File: config.mk
export PLATFORM = ihp-sg13g2
export DESIGN_NAME = approx_err_monitor
export DESIGN_NICKNAME = d
export VERILOG_FILES = /design/src/rtl/approx_err_pkg.sv /design/src/rtl/approx_err_monitor_absdiff.sv /design/src/rtl/approx_err_monitor.sv
export SDC_FILE = /design/constraint.sdc
export NUM_CORES = 1
export LEC_CHECK = 0
export BUFFER_PORTS_ARGS = -buffer_cell sg13g2_buf_4
export CORE_MARGIN = 22
export CORE_UTILIZATION = 60
export DETAILED_ROUTE_END_ITERATION = 8
export PLACE_DENSITY = 0.83
export SKIP_LAST_GASP = 1
export SLEW_MARGIN = 10
export SYNTH_ARGS = -nofsm -noshare
export SYNTH_HDL_FRONTEND = slang
export SYNTH_SLANG_ARGS = --single-unit
File: constraint.sdc
create_clock -name clk -period 12.2 [get_ports clk]
set_clock_uncertainty 0.2 [all_clocks]
set_input_delay 1.83 -clock clk [delete_from_list [all_inputs] [get_ports clk]]
set_output_delay 1.83 -clock clk [all_outputs]
set_load 0.02 [all_outputs]
File: src/rtl/approx_err_pkg.sv
// Shared types for the approximate-adder error monitor: FSM state encoding
// and the depth of the datapath behind the input handshake.
package approx_err_pkg;

  typedef enum logic [1:0] {
    IDLE  = 2'd0,
    RUN   = 2'd1,
    DRAIN = 2'd2,
    DONE  = 2'd3
  } state_t;

  // Registers between an accepted sample and its commit into the statistics.
  localparam int PIPE_DEPTH = 2;

endpackage

File: src/rtl/approx_err_monitor_absdiff.sv
// Combinational exact-sum and absolute-error unit for one operand pair.
// Kept free of state so formal harnesses can instantiate it directly.
module approx_abs_diff
  import approx_err_pkg::*;
#(
  parameter int WIDTH = 16
) (
  input  logic [WIDTH-1:0] a,
  input  logic [WIDTH-1:0] b,
  input  logic [WIDTH:0]   approx,
  output logic [WIDTH:0]   exact,
  output logic [WIDTH:0]   ae,
  output logic             mism
);

  // Exact sum, then |approx - exact| by compare-and-subtract (no signed math).
  always_comb begin
    exact = {1'b0, a} + {1'b0, b};
    if (approx >= exact) ae = approx - exact;
    else                 ae = exact - approx;
    mism = (ae != '0);
  end

endmodule

File: src/rtl/approx_err_monitor.sv
// Error-statistics monitor for approximate ripple-carry adders.
// Accepts (a, b, approx) samples over a programmed window and reports error
// count, max absolute error and saturating sum of absolute errors.
// Optional macro APPROX_ERR_MON_SQ_EN adds a saturating sum of squared errors.
module approx_err_monitor
  import approx_err_pkg::*;
#(
  parameter int WIDTH = 16,
  parameter int CNT_W = 32,
  parameter int ACC_W = 48
) (
  input  logic             clk,
  input  logic             rst,
  input  logic             start,
  input  logic [CNT_W-1:0] win_len,
  input  logic             in_valid,
  output logic             in_ready,
  input  logic [WIDTH-1:0] in_a,
  input  logic [WIDTH-1:0] in_b,
  input  logic [WIDTH:0]   in_approx,
  output logic             busy,
  output logic             done,
  output logic [CNT_W-1:0] samples,
  output logic [CNT_W-1:0] err_cnt,
  output logic [WIDTH:0]   max_ae,
  output logic [ACC_W-1:0] sum_ae
`ifdef APPROX_ERR_MON_SQ_EN
  ,
  output logic [2*(WIDTH+1)+CNT_W-1:0] sum_se
`endif
);

  localparam int AE_W = WIDTH + 1;
  // Adder width that can hold the accumulator plus one sample's error without
  // wrapping, so overflow shows up as nonzero bits above ACC_W.
  localparam int SW   = ((ACC_W > AE_W) ? ACC_W : AE_W) + 1;

  state_t              state_q, state_d;
  logic                clr, accept, done_d;
  logic [CNT_W-1:0]    win_q;
  // [0]: sample captured, [1]: stage-1 error terms valid
  logic [PIPE_DEPTH-1:0] vld_pipe;
  logic [WIDTH-1:0]    cap_a, cap_b;
  logic [AE_W-1:0]     cap_x;
  logic [AE_W-1:0]     d_exact, d_ae;
  logic                d_mism;
  logic [AE_W-1:0]     s1_ae;
  logic                s1_mism;
  logic [SW-1:0]       sum_ext;
  logic                unused_exact;

  assign accept       = in_valid & in_ready;
  assign busy         = (state_q == RUN) || (state_q == DRAIN);
  assign sum_ext      = SW'(sum_ae) + SW'(s1_ae);
  assign unused_exact = ^d_exact;

  approx_abs_diff #(.WIDTH(WIDTH)) u_absdiff (
    .a      (cap_a),
    .b      (cap_b),
    .approx (cap_x),
    .exact  (d_exact),
    .ae     (d_ae),
    .mism   (d_mism)
  );

  // Next-state, accept window and done-pulse request.
  always_comb begin
    state_d  = state_q;
    clr      = 1'b0;
    done_d   = 1'b0;
    in_ready = 1'b0;
    case (state_q)
      IDLE, DONE: begin
        if (start) begin
          clr = 1'b1;
          if (win_len != '0) begin
            state_d = RUN;
          end else begin
            state_d = DONE;
            done_d  = 1'b1;
          end
        end
      end
      RUN: begin
        in_ready = (samples < win_q);
        if (in_valid && in_ready && ((samples + CNT_W'(1)) == win_q))
          state_d = DRAIN;
      end
      DRAIN: begin
        // Once nothing is captured, the last stage-1 entry commits this edge.
        if (!vld_pipe[0]) begin
          state_d = DONE;
          done_d  = 1'b1;
        end
      end
      default: state_d = IDLE;
    endcase
  end

  // FSM state and registered done pulse.
  always_ff @(posedge clk or posedge rst) begin
    if (rst) begin
      state_q <= IDLE;
      done    <= 1'b0;
    end else begin
      state_q <= state_d;
      done    <= done_d;
    end
  end

  // Window length latch and accepted-sample counter.
  always_ff @(posedge clk or posedge rst) begin
    if (rst) begin
      win_q   <= '0;
      samples <= '0;
    end else if (clr) begin
      win_q   <= win_len;
      samples <= '0;
    end else if (accept) begin
      samples <= samples + CNT_W'(1);
    end
  end

  // Sample capture register and valid shift register.
  always_ff @(posedge clk or posedge rst) begin
    if (rst) begin
      vld_pipe <= '0;
      cap_a    <= '0;
      cap_b    <= '0;
      cap_x    <= '0;
    end else begin
      vld_pipe <= {vld_pipe[PIPE_DEPTH-2:0], accept};
      if (accept) begin
        cap_a <= in_a;
        cap_b <= in_b;
        cap_x <= in_approx;
      end
    end
  end

  // Stage 1: register absolute error and mismatch flag.
  always_ff @(posedge clk or posedge rst) begin
    if (rst) begin
      s1_ae   <= '0;
      s1_mism <= 1'b0;
    end else if (vld_pipe[0]) begin
      s1_ae   <= d_ae;
      s1_mism <= d_mism;
    end
  end

  // Stage 2: accumulate statistics; sum_ae pins at all-ones on overflow.
  always_ff @(posedge clk or posedge rst) begin
    if (rst) begin
      err_cnt <= '0;
      max_ae  <= '0;
      sum_ae  <= '0;
    end else if (clr) begin
      err_cnt <= '0;
      max_ae  <= '0;
      sum_ae  <= '0;
    end else if (vld_pipe[1]) begin
      err_cnt <= err_cnt + CNT_W'(s1_mism);
      if (s1_ae > max_ae) max_ae <= s1_ae;
      sum_ae  <= (|sum_ext[SW-1:ACC_W]) ? '1 : sum_ext[ACC_W-1:0];
    end
  end

`ifdef APPROX_ERR_MON_SQ_EN
  localparam int SQ_W = 2 * AE_W;
  localparam int SE_W = SQ_W + CNT_W;
  localparam int SE_X = SE_W + 1;

  logic [SQ_W-1:0] d_sq, s1_sq;
  logic [SE_W:0]   se_ext;

  assign d_sq   = SQ_W'(d_ae) * SQ_W'(d_ae);
  assign se_ext = SE_X'(sum_se) + SE_X'(s1_sq);

  // Squared error rides alongside stage 1 and accumulates in stage 2.
  always_ff @(posedge clk or posedge rst) begin
    if (rst) begin
      s1_sq  <= '0;
      sum_se <= '0;
    end else begin
      if (vld_pipe[0]) s1_sq <= d_sq;
      if (clr)              sum_se <= '0;
      else if (vld_pipe[1]) sum_se <= se_ext[SE_W] ? '1 : se_ext[SE_W-1:0];
    end
  end
`endif

endmodule

==> summary.txt, run 1 <==
Die
  • Core area: 48,700 um2
  • Well Taps: 0
  • Die Area: 71,100 um2
  • Site Rows: 58
  • Initial Util: 0.610
  • Die Span Y: 267 um
  • IO Pins: 217
  • Die W: 267 um

Placed design
  • GPL Wtd Cong: 0.562
  • DPL Wire Length: 50,000 um
  • IO Port Bufs: 216
  • Placed Cells: 2,189
  • Placed cell areas: 31,700 um2

Clock network
  • H-tree levels: 3
  • Hold Buf Count CTS: 0
  • Clk slew on worst S/H paths: 30 ps
  • CTS buffer count: 39
  • CTS root buf: buf_8
  • Setup bufs post-CTS: 0
  • CTS resizes: 0
  • Clock buffer depth: 3
  • CTS Sinks: 233
  • Clock Latency Late Sink: 300 ps
  • CTS tree: done

Drt
  • First-pass detailed-route iteration total: 5
  • Vias/cell: 6.76
  • Total number of vias: 15,100
  • Post-route ant nets: 0
  • Final WL: 62,600 um
  • Post-DR wirelength/cell: 28.1 um
  • Starting DRT DRC Count: 917
  • DRC: 0

Setup path
  • CP arrival: 4210 ps
  • CP endpoint kind: flip-flop
  • Path type of the worst setup path: reg2reg
  • Worst setup SP type: flip-flop
  • Crit-path max FO: 8
  • Critical path data required time: 12,170 ps

Timing
  • Fin Setup TNS: 0 ps
  • Fin crit share: 0.347
  • Setup violators final: 0
  • Max-slew violations: 0
  • Rel. slew slack: 0.793
  • Maximum clock frequency: 0.236 GHz
  • Worst-Margin Slew: 520 ps
  • Tmin final: 4240 ps
  • Max-fanout violation count: 0
  • Fin. Hold Viols: 0
  • RSZ-0062 raised after global routing: false

Layout
  • Cell area after layout: 33,400 um2
  • Area growth from synthesis to layout: 12.2%
  • Fillers: 2,311
  • Most frequent cells in the layout: 233 x dfrbpq_1, 216 x buf_4, 193 x nor2_1
  • Most common cell after layout, fill and taps aside: dfrbpq_1
  • Ant diodes: 0
  • Post-route insts no fill: 2,232
  • Fraction of layout cells with a size suffix above 1: 0.121
  • Layout Nets: 2,315

Run status
  • Outcome: complete, no violations

Synth
  • Yosys top cell area share: 0.384
  • Top cell type by total area after synthesis: dfrbpq_1
  • Synthesized area: 29,700 um2
  • Synth top area cells: dfrbpq_1 38%, o21ai_1 5.4%, mux2_1 5.1%
  • Post-synthesis register bit count: 233
  • Syn Nets: 2,170
  • Syn. warnings: 1
  • Yosys cell types: 36
  • Post-synth top flop: dfrbpq_1
  • Avg Cell Area, Syn: 14.3 um2
  • Cell count after synthesis: 2,085
  • Seq/Total Area, Yosys: 0.384

GRT
  • Vias in the first global route: 14,600
  • First-pass GRT wire length: 99,000 um
  • Antenna violations before repair: 0
  • Largest net degree at the start of global routing: 9
  • GRT overflow: 0
  • Tot GR Track Use: 0.114

Power and ir drop
  • Total design power: 3.25 mW
  • PD cells: 97.3 nW/um2
  • Leakage Power: 1200 nW
  • Peak supply drop: 0.00370 V

Min path
  • Hold WC Path Type: reg2reg

Flow run
  • Max-Cap Viols: 0
[power by group]
part	switching, mW	internal, mW
clock network	0.233	0.446
logic	0.657	0.538
registers	0.133	1.24
total	1.02	2.22
[final timing paths]
| check | start | endpoint | slack, ps | cells after the start |
|---|---|---|---|---|
| worst max-delay path | cap_a[1] | s1_ae[1] | 7960 | 18 |
| worst min-delay path | vld_pipe[0] | vld_pipe[1] | 110 | 0 |
| worst max register to register | cap_a[1] | s1_ae[1] | 7960 | 18 |
| worst min register to register | vld_pipe[0] | vld_pipe[1] | 110 | 0 |
| max in group asynchronous | rst | max_ae[2] | 8780 | 8 |
| min in group asynchronous | rst | win_q[3] | 1610 | 2 |
[synthesized netlist by cell type (11+ instances only)]
library cell and n:
a21o_1 35, nor2b_1 48, nand3_1 60, a22oi_1 29, xor2_1 51, or3_1 11, nor2_1 193, a221oi_1 69
dfrbpq_1 233, inv_1 93, buf_2 29, nor4_1 27, o21ai_1 177, mux2_1 83, and3_1 18, xnor2_1 95
a21oi_1 130, nand2_1 177, nand4_1 27, nand2b_1 66, nor3_1 66, buf_1 180, and4_1 25, and2_1 81
buf_4 22, or2_1 27
[flip-flops by register name, summed over array words and instances, names as in the netlist, 17 cells and up]
name and cells:
samples 32, max_ae 17, cap_x 17, err_cnt 32, sum_ae 48, win_q 32, s1_ae 17
[metrics by stage]
stage	hold WS, ps	setup WS (ps)	util
floorplan	0.508	6020	-
global placement	97.7	8020	0.650
detailed placement	106	7920	0.650
CTS	113	8010	0.685
global route	132	7650	0.685
finish	107	7960	0.685
[cells by family after synthesis]
kind of cell           count (synthesis)  share of synthesized area
XOR/XNOR                             146                     0.0713
AND/OR/NAND/NOR                      846                      0.251
AO/OA/AOI/OAI                        443                      0.154
multiplexers                          83                     0.0506
flip-flops                           233                      0.384
buffers and inverters                334                     0.0892
[cell type report]
class | count | area (um2) | share of cell area
inverter | 93 | 506 | 0.0152
multi-input combinational | 1518 | 15700 | 0.469
clock buffer | 42 | 1710 | 0.0512
timing repair buffer | 345 | 4070 | 0.122
clock inverter | 1 | 5.44 | 0.000163
sequential | 233 | 11400 | 0.342
[layer usage]
metal	global-route usage	wire length [um]	vias up	part of all wire
Metal5	0	51	-	0.00081
Metal3	0.185	28700	527	0.46
Metal1	-	-	7543	-
Metal2	0.278	31000	7003	0.50
Metal4	0.00350	2880	12	0.046
[critical path, cell delays in order (launching register included)]
cell      delay, ps
dfrbpq_1        240
a22oi_1         160
o21ai_1         210
buf_1           140
a221oi_1        300
a21oi_1         220
and2_1          120
a221oi_1        440
xor2_1          360
and2_1          150
or3_1           180
a221oi_1        270
buf_1           230
buf_1           200
buf_1           180
o21ai_1          80
a221oi_1        190
xnor2_1         120
mux2_1          110
Power figures use the tool's default switching activity.
==> run 2, diff against run 1 <==
Settings changed: ABC_AREA set to 1, CORE_UTILIZATION 60 to 53, PLACE_DENSITY 0.83 to 0.78.
Clock period 12.2 ns to 3.7 ns, I/O delays scaled along.
==> summary.txt, run 2 <==
Synth
  • Yosys top cell area share: 0.429
  • Yosys cell types: 35
  • Cell with the most instances after synthesis: nand2_1
  • Cell count after synthesis: 2,019
  • Commonest cells in the netlist: 378 x nand2_1, 286 x inv_1, 233 x dfrbpq_1
  • Avg Cell Area, Syn: 13.2 um2
  • Post-synth top flop: dfrbpq_1
  • Top cell type by total area after synthesis: dfrbpq_1
  • Seq/Total Area, Yosys: 0.429
  • Synth top area cells: dfrbpq_1 43%, nand2_1 10%, o21ai_1 6.8%
  • Syn. warnings: 1
  • Synthesized area: 26,600 um2
  • Syn Nets: 2,104
  • Post-synthesis register bit count: 233

Min path
  • Hold path start: vld_pipe[0]
  • Hold WC Path Type: reg2reg

Setup path
  • Crit. Startpoint: samples[0]
  • Worst path max stage delay: 190 ps
  • Path type of the worst setup path: reg2reg
  • CP dominant cell by count: nor2_2
  • Worst setup SP type: flip-flop
  • Worst-path cell with the longest stage delay: nand3b_1
  • Reg-to-Reg Start: samples[0]
  • Crit-path max FO: 5
  • CP arrival: 3550 ps
  • CP endpoint kind: flip-flop
  • Critical path data required time: 3680 ps

Drt
  • Vias/cell: 5.99
  • Post-DR wirelength/cell: 24.5 um
  • Metal3 routed WL: 25,400 um
  • Post-route ant nets: 0
  • Starting DRT DRC Count: 720
  • First-pass detailed-route iteration total: 5
  • DRC: 0
  • Total number of vias: 13,900
  • Metal4 wire length: 2270 um
  • Final WL: 57,000 um
  • Wl on Metal2: 29,300 um

GRT
  • Most Used Layer, Global Route: Metal2
  • GRT overflow: 0
  • First-pass GRT wire length: 87,900 um
  • GR Util Metal4: 0.00120
  • Vias in the first global route: 13,600
  • Antenna violations before repair: 0
  • GR Util Metal2: 0.243
  • Tot GR Track Use: 0.101
  • Largest net degree at the start of global routing: 9
  • Metal3 Resource Use GR: 0.166

Clock network
  • CTS buffer count: 39
  • CTS root buf: buf_8
  • Clock Latency Late Sink: 300 ps
  • Clk slew on worst S/H paths: 30 ps
  • CTS Sinks: 233
  • CTS tree: done
  • Clock buffer depth: 3
  • H-tree levels: 3

Power and ir drop
  • P_int: 8.18 mW
  • Sw power: 4.25 mW
  • Switching Share: 0.342
  • Peak supply drop: 0.00919 V
  • Leakage Power: 1340 nW
  • Flop pwr share: 0.414
  • Total design power: 12.4 mW
  • Comb pwr share: 0.406
  • Clk pwr share: 0.180
  • PD cells: 390 nW/um2

Layout
  • Cell area after layout: 31,900 um2
  • Fraction of layout cells with a size suffix above 1: 0.142
  • Most common cell after layout, fill and taps aside: nand2_1
  • Util after Layout: 0.639
  • Max reg flops: 48
  • Ant diodes: 0
  • Area growth from synthesis to layout: 19.8%
  • Most frequent cells in the layout: 373 x nand2_1, 283 x inv_1, 229 x dfrbpq_1
  • Layout Nets: 2,407
  • Top reg by flops: sum_ae

Timing
  • Fin crit share: 0.964
  • Fin. Hold Viols: 0
  • Fin Setup TNS: 0 ps
  • Rel. slew slack: 0.864
  • Setup violators final: 0
  • Maximum clock frequency: 0.280 GHz
  • RSZ-0062 raised after global routing: true
  • Tmin final: 3570 ps
  • Max-slew violations: 0
  • Worst-Margin Slew: 341 ps
  • Worst setup margin: 132 ps
  • Max-fanout violation count: 0

Placed design
  • Placed cell areas: 29,700 um2
  • Place WS: -70.8 ps
  • GPL Wtd Cong: 0.566
  • DPL Wire Length: 45,600 um
  • IO Port Bufs: 216

Die
  • Site Rows: 59
  • Core area: 49,900 um2
  • IO Pins: 217
  • Die Area: 71,800 um2
  • Initial Util: 0.533
  • Die W: 268 um
  • Die Span Y: 268 um
  • Well Taps: 0

Run status
  • Outcome: complete, no violations

Flow run
  • Max-Cap Viols: 0
run 2: cells by family (layout without fill, tap and decap cells):
family,after synthesis,in the layout,share of synthesized area
AND/OR/NAND/NOR,899,899,0.274
flip-flops,233,233,0.429
buffers and inverters,405,710,0.0932
AO/OA/AOI/OAI,342,342,0.121
multiplexers,41,41,0.0280
XOR/XNOR,99,99,0.0541
run 2: path summary, 6_finish.rpt:
kind / end / slack (ps) / depth (start not counted)
min in group asynchronous: samples[30] / 330 / 2
worst min register to register: vld_pipe[1] / 90 / 0
worst max register to register: state_q[1] / 130 / 32
worst max-delay path: state_q[1] / 130 / 32
max in group asynchronous: cap_a[2] / 2020 / 6
worst min-delay path: vld_pipe[1] / 90 / 0
run 2: area by class of cell:
cell class              count  area [um2]
fillers                  2527       18000
repair buffers            374        4310
clock inverters             1        5.44
inverters                 293        1620
clock buffers              42        1710
flip-flops and latches    233       11400
multi-input cells        1381       12800
run 2: power by group through the flow:
stage / combinational, mW / sequential, mW / clock, mW
after global routing: 5.61 / 5.24 / 2.35
after detailed placement: 4.94 / 5.17 / 0
after CTS: 4.96 / 5.15 / 2.26
final: 5.05 / 5.14 / 2.24
after global placement: 4.82 / 5.14 / 0
after floorplan: 3.48 / 5.16 / 0
run 2: timing repair:
item / in CTS / in global routing
setup buffers: 2 / 46
pin swaps: 1 / 27
hold buffers: 0 / 0
resized for setup: 1 / 31
setup endpoints to repair: 2 / 66
run 2: metrics by stage:
stage | hold slack [ps] | std cells
after floorplan | -8.93 | 2019
after global placement | 87.8 | 2233
after detailed placement | 87.8 | 2233
after CTS | 96.0 | 2278
after global routing | 109 | 2324
final | 89.8 | 2324
run 2: routing by layer:
metal,up-vias,share of wire
Metal1,7235,-
Metal2,6291,0.51
Metal3,386,0.45
Metal4,2,0.040
Metal5,-,0
run 2: critical path, delay by kind of cell, from the launching register on:
| family | cells | cell delay [ps] |
|---|---|---|
| xor+xnor | 2 | 310 |
| buf+inv | 3 | 130 |
| flops | 1 | 180 |
| simple gates | 27 | 2650 |
==> run 3, diff against run 2 <==
==> constraint.sdc (replaced) <==
create_clock -name clk -period 3.7 [get_ports clk]
set_clock_uncertainty 0.2 [all_clocks]
set_input_delay 0.37 -clock clk [delete_from_list [all_inputs] [get_ports clk]]
set_output_delay 0.37 -clock clk [all_outputs]
set_load 0.02 [all_outputs]
==> summary.txt, run 3 (synthesized netlist as in run 2, its figures left out) <==
Layout
  • Post-route insts no fill: 2,314
  • Util after Layout: 0.637
  • Fillers: 2,601
  • Ant diodes: 0
  • Layout Nets: 2,397
  • Fraction of layout cells with a size suffix above 1: 0.139
  • Max reg flops: 48
  • Top reg by flops: sum_ae
  • Most common cell after layout, fill and taps aside: nand2_1
  • Most frequent cells in the layout: 372 x nand2_1, 284 x inv_1, 231 x dfrbpq_1
  • Area growth from synthesis to layout: 19.6%

Power and ir drop
  • Leakage Power: 1330 nW
  • Switching Share: 0.343
  • Flop pwr share: 0.414
  • Comb pwr share: 0.407
  • Peak supply drop: 0.00680 V
  • PD cells: 392 nW/um2
  • Sw power: 4.27 mW
  • P_int: 8.18 mW
  • Clk pwr share: 0.179

Placed design
  • Placed Cells: 2,235
  • DPL Wire Length: 46,200 um
  • GPL Wtd Cong: 0.565
  • IO Port Bufs: 216

Run status
  • Outcome: complete, no violations

Drt
  • Post-route ant nets: 0
  • Total number of vias: 14,000
  • First-pass detailed-route iteration total: 7
  • Final WL: 57,400 um
  • Vias/cell: 6.03
  • DRC: 0
  • Starting DRT DRC Count: 703
  • Post-DR wirelength/cell: 24.8 um

Setup path
  • Critical path data required time: 3670 ps
  • Worst-path cell with the longest stage delay: dfrbpq_2
  • Crit-path max FO: 5
  • Worst setup SP type: flip-flop
  • CP endpoint kind: flip-flop
  • Worst path max stage delay: 210 ps
  • CP dominant cell by count: nor2_2
  • CP arrival: 3540 ps
  • Path type of the worst setup path: reg2reg
  • Reg-to-reg setup timing slack: 120 ps

Die
  • Die W: 268 um
  • Die Span Y: 268 um
  • IO Pins: 217
  • Initial Util: 0.533
  • Core area: 49,900 um2
  • Die Area: 71,800 um2
  • Well Taps: 0
  • Site Rows: 59

GRT
  • Antenna violations before repair: 0
  • First-pass GRT wire length: 89,300 um
  • GRT overflow: 0
  • Vias in the first global route: 13,700
  • Tot GR Track Use: 0.103
  • Largest net degree at the start of global routing: 9

Timing
  • Rel. slew slack: 0.826
  • Max-fanout violation count: 0
  • Maximum clock frequency: 0.280 GHz
  • Worst-Margin Slew: 436 ps
  • Fin. Hold Viols: 0
  • Max-slew violations: 0
  • Setup violators final: 0
  • Tmin final: 3580 ps
  • Fin crit share: 0.967

Clock network
  • H-tree levels: 3
  • CTS buffer count: 39
  • CTS tree: done
  • Clock Latency Late Sink: 300 ps
  • CTS Sinks: 233
  • Clk slew on worst S/H paths: 20 ps
  • CTS root buf: buf_8
  • Clock buffer depth: 3

Flow run
  • Max-Cap Viols: 0

Min path
  • Hold WC Path Type: in2reg
[run 3: cell types whose count changed in the layout (fill, tap and decap cells not counted), moves of 2 or more]
cell / delta
a21oi_1: +2
a21oi_2: -2
buf_1: -9
buf_2: -6
buf_4: +2
dfrbpq_1: +2
dfrbpq_2: -2
dlygate4sd3_1: +2
[run 3: per-layer routing]
layer | global-route usage | routed length (um) | up-vias
Metal1 | - | - | 7208
Metal2 | 0.254 | 29500 | 6349
Metal3 | 0.165 | 25700 | 397
Metal4 | 0.00114 | 2170 | 0
Metal5 | 0 | 0 | -
[run 3: final cells by class]
cell class | instances | area, um2 | area share
timing repair buffer | 364 | 4280 | 0.135
clock buffer | 42 | 1710 | 0.0538
sequential | 233 | 11400 | 0.359
clock inverter | 1 | 5.44 | 0.000171
inverter | 293 | 1620 | 0.0508
multi-input combinational | 1381 | 12800 | 0.402
[run 3: worst max-delay path, delay by kind of cell (launching register included)]
kind                   cells  cell delay (ps)
and+or+nand+nor           30             2750
buffers and inverters      6              290
DFF                        1              210
[run 3: per-stage QoR]
stage | TNS [ps] | power (mW) | instance area [um2] | hold WS (ps) | worst slack [ps]
floorplan | 0 | 8.63 | 26600 | -8.93 | 172
global placement | 0 | 9.98 | 29700 | 91.2 | 132
detailed placement | -46.7 | 10.1 | 29700 | 90.8 | -46.7
CTS | 0 | 12.4 | 31400 | 11.5 | 41.5
global route | -265 | 13.2 | 31800 | 7.77 | -92.1
finish | 0 | 12.5 | 31800 | 47.4 | 123
[run 3: timing repair]
action | 4_1_cts | 5_1_grt
setup endpoints to repair | 1 | 63
pin swaps | 1 | 20
gates resized for setup | 0 | 26
setup buffers | 2 | 32
endpoints found under the hold margin | 0 | 2
hold buffers | 0 | 2
gates cloned | 0 | 0
[run 3: path summary, 6_finish.rpt]
path                                   from     endpoint  cells after the start
worst max-delay path             samples[1]   state_q[1]                     36
worst min-delay path            win_len[13]    win_q[13]                      3
worst max register to register   samples[1]   state_q[1]                     36
worst min register to register  vld_pipe[0]  vld_pipe[1]                      0
max in group asynchronous               rst    win_q[11]                      6
min in group asynchronous               rst   sum_ae[46]                      2
[run 3: power groups by stage]
stage / Sequential (mW) / Combinational, mW / Clock (mW)
6_report: 5.16 / 5.07 / 2.23
5_1_grt: 5.25 / 5.63 / 2.34
4_1_cts: 5.15 / 5.00 / 2.25
3_5_place_dp: 5.17 / 4.96 / 0
3_3_place_gp: 5.14 / 4.84 / 0
2_1_floorplan: 5.16 / 3.48 / 0
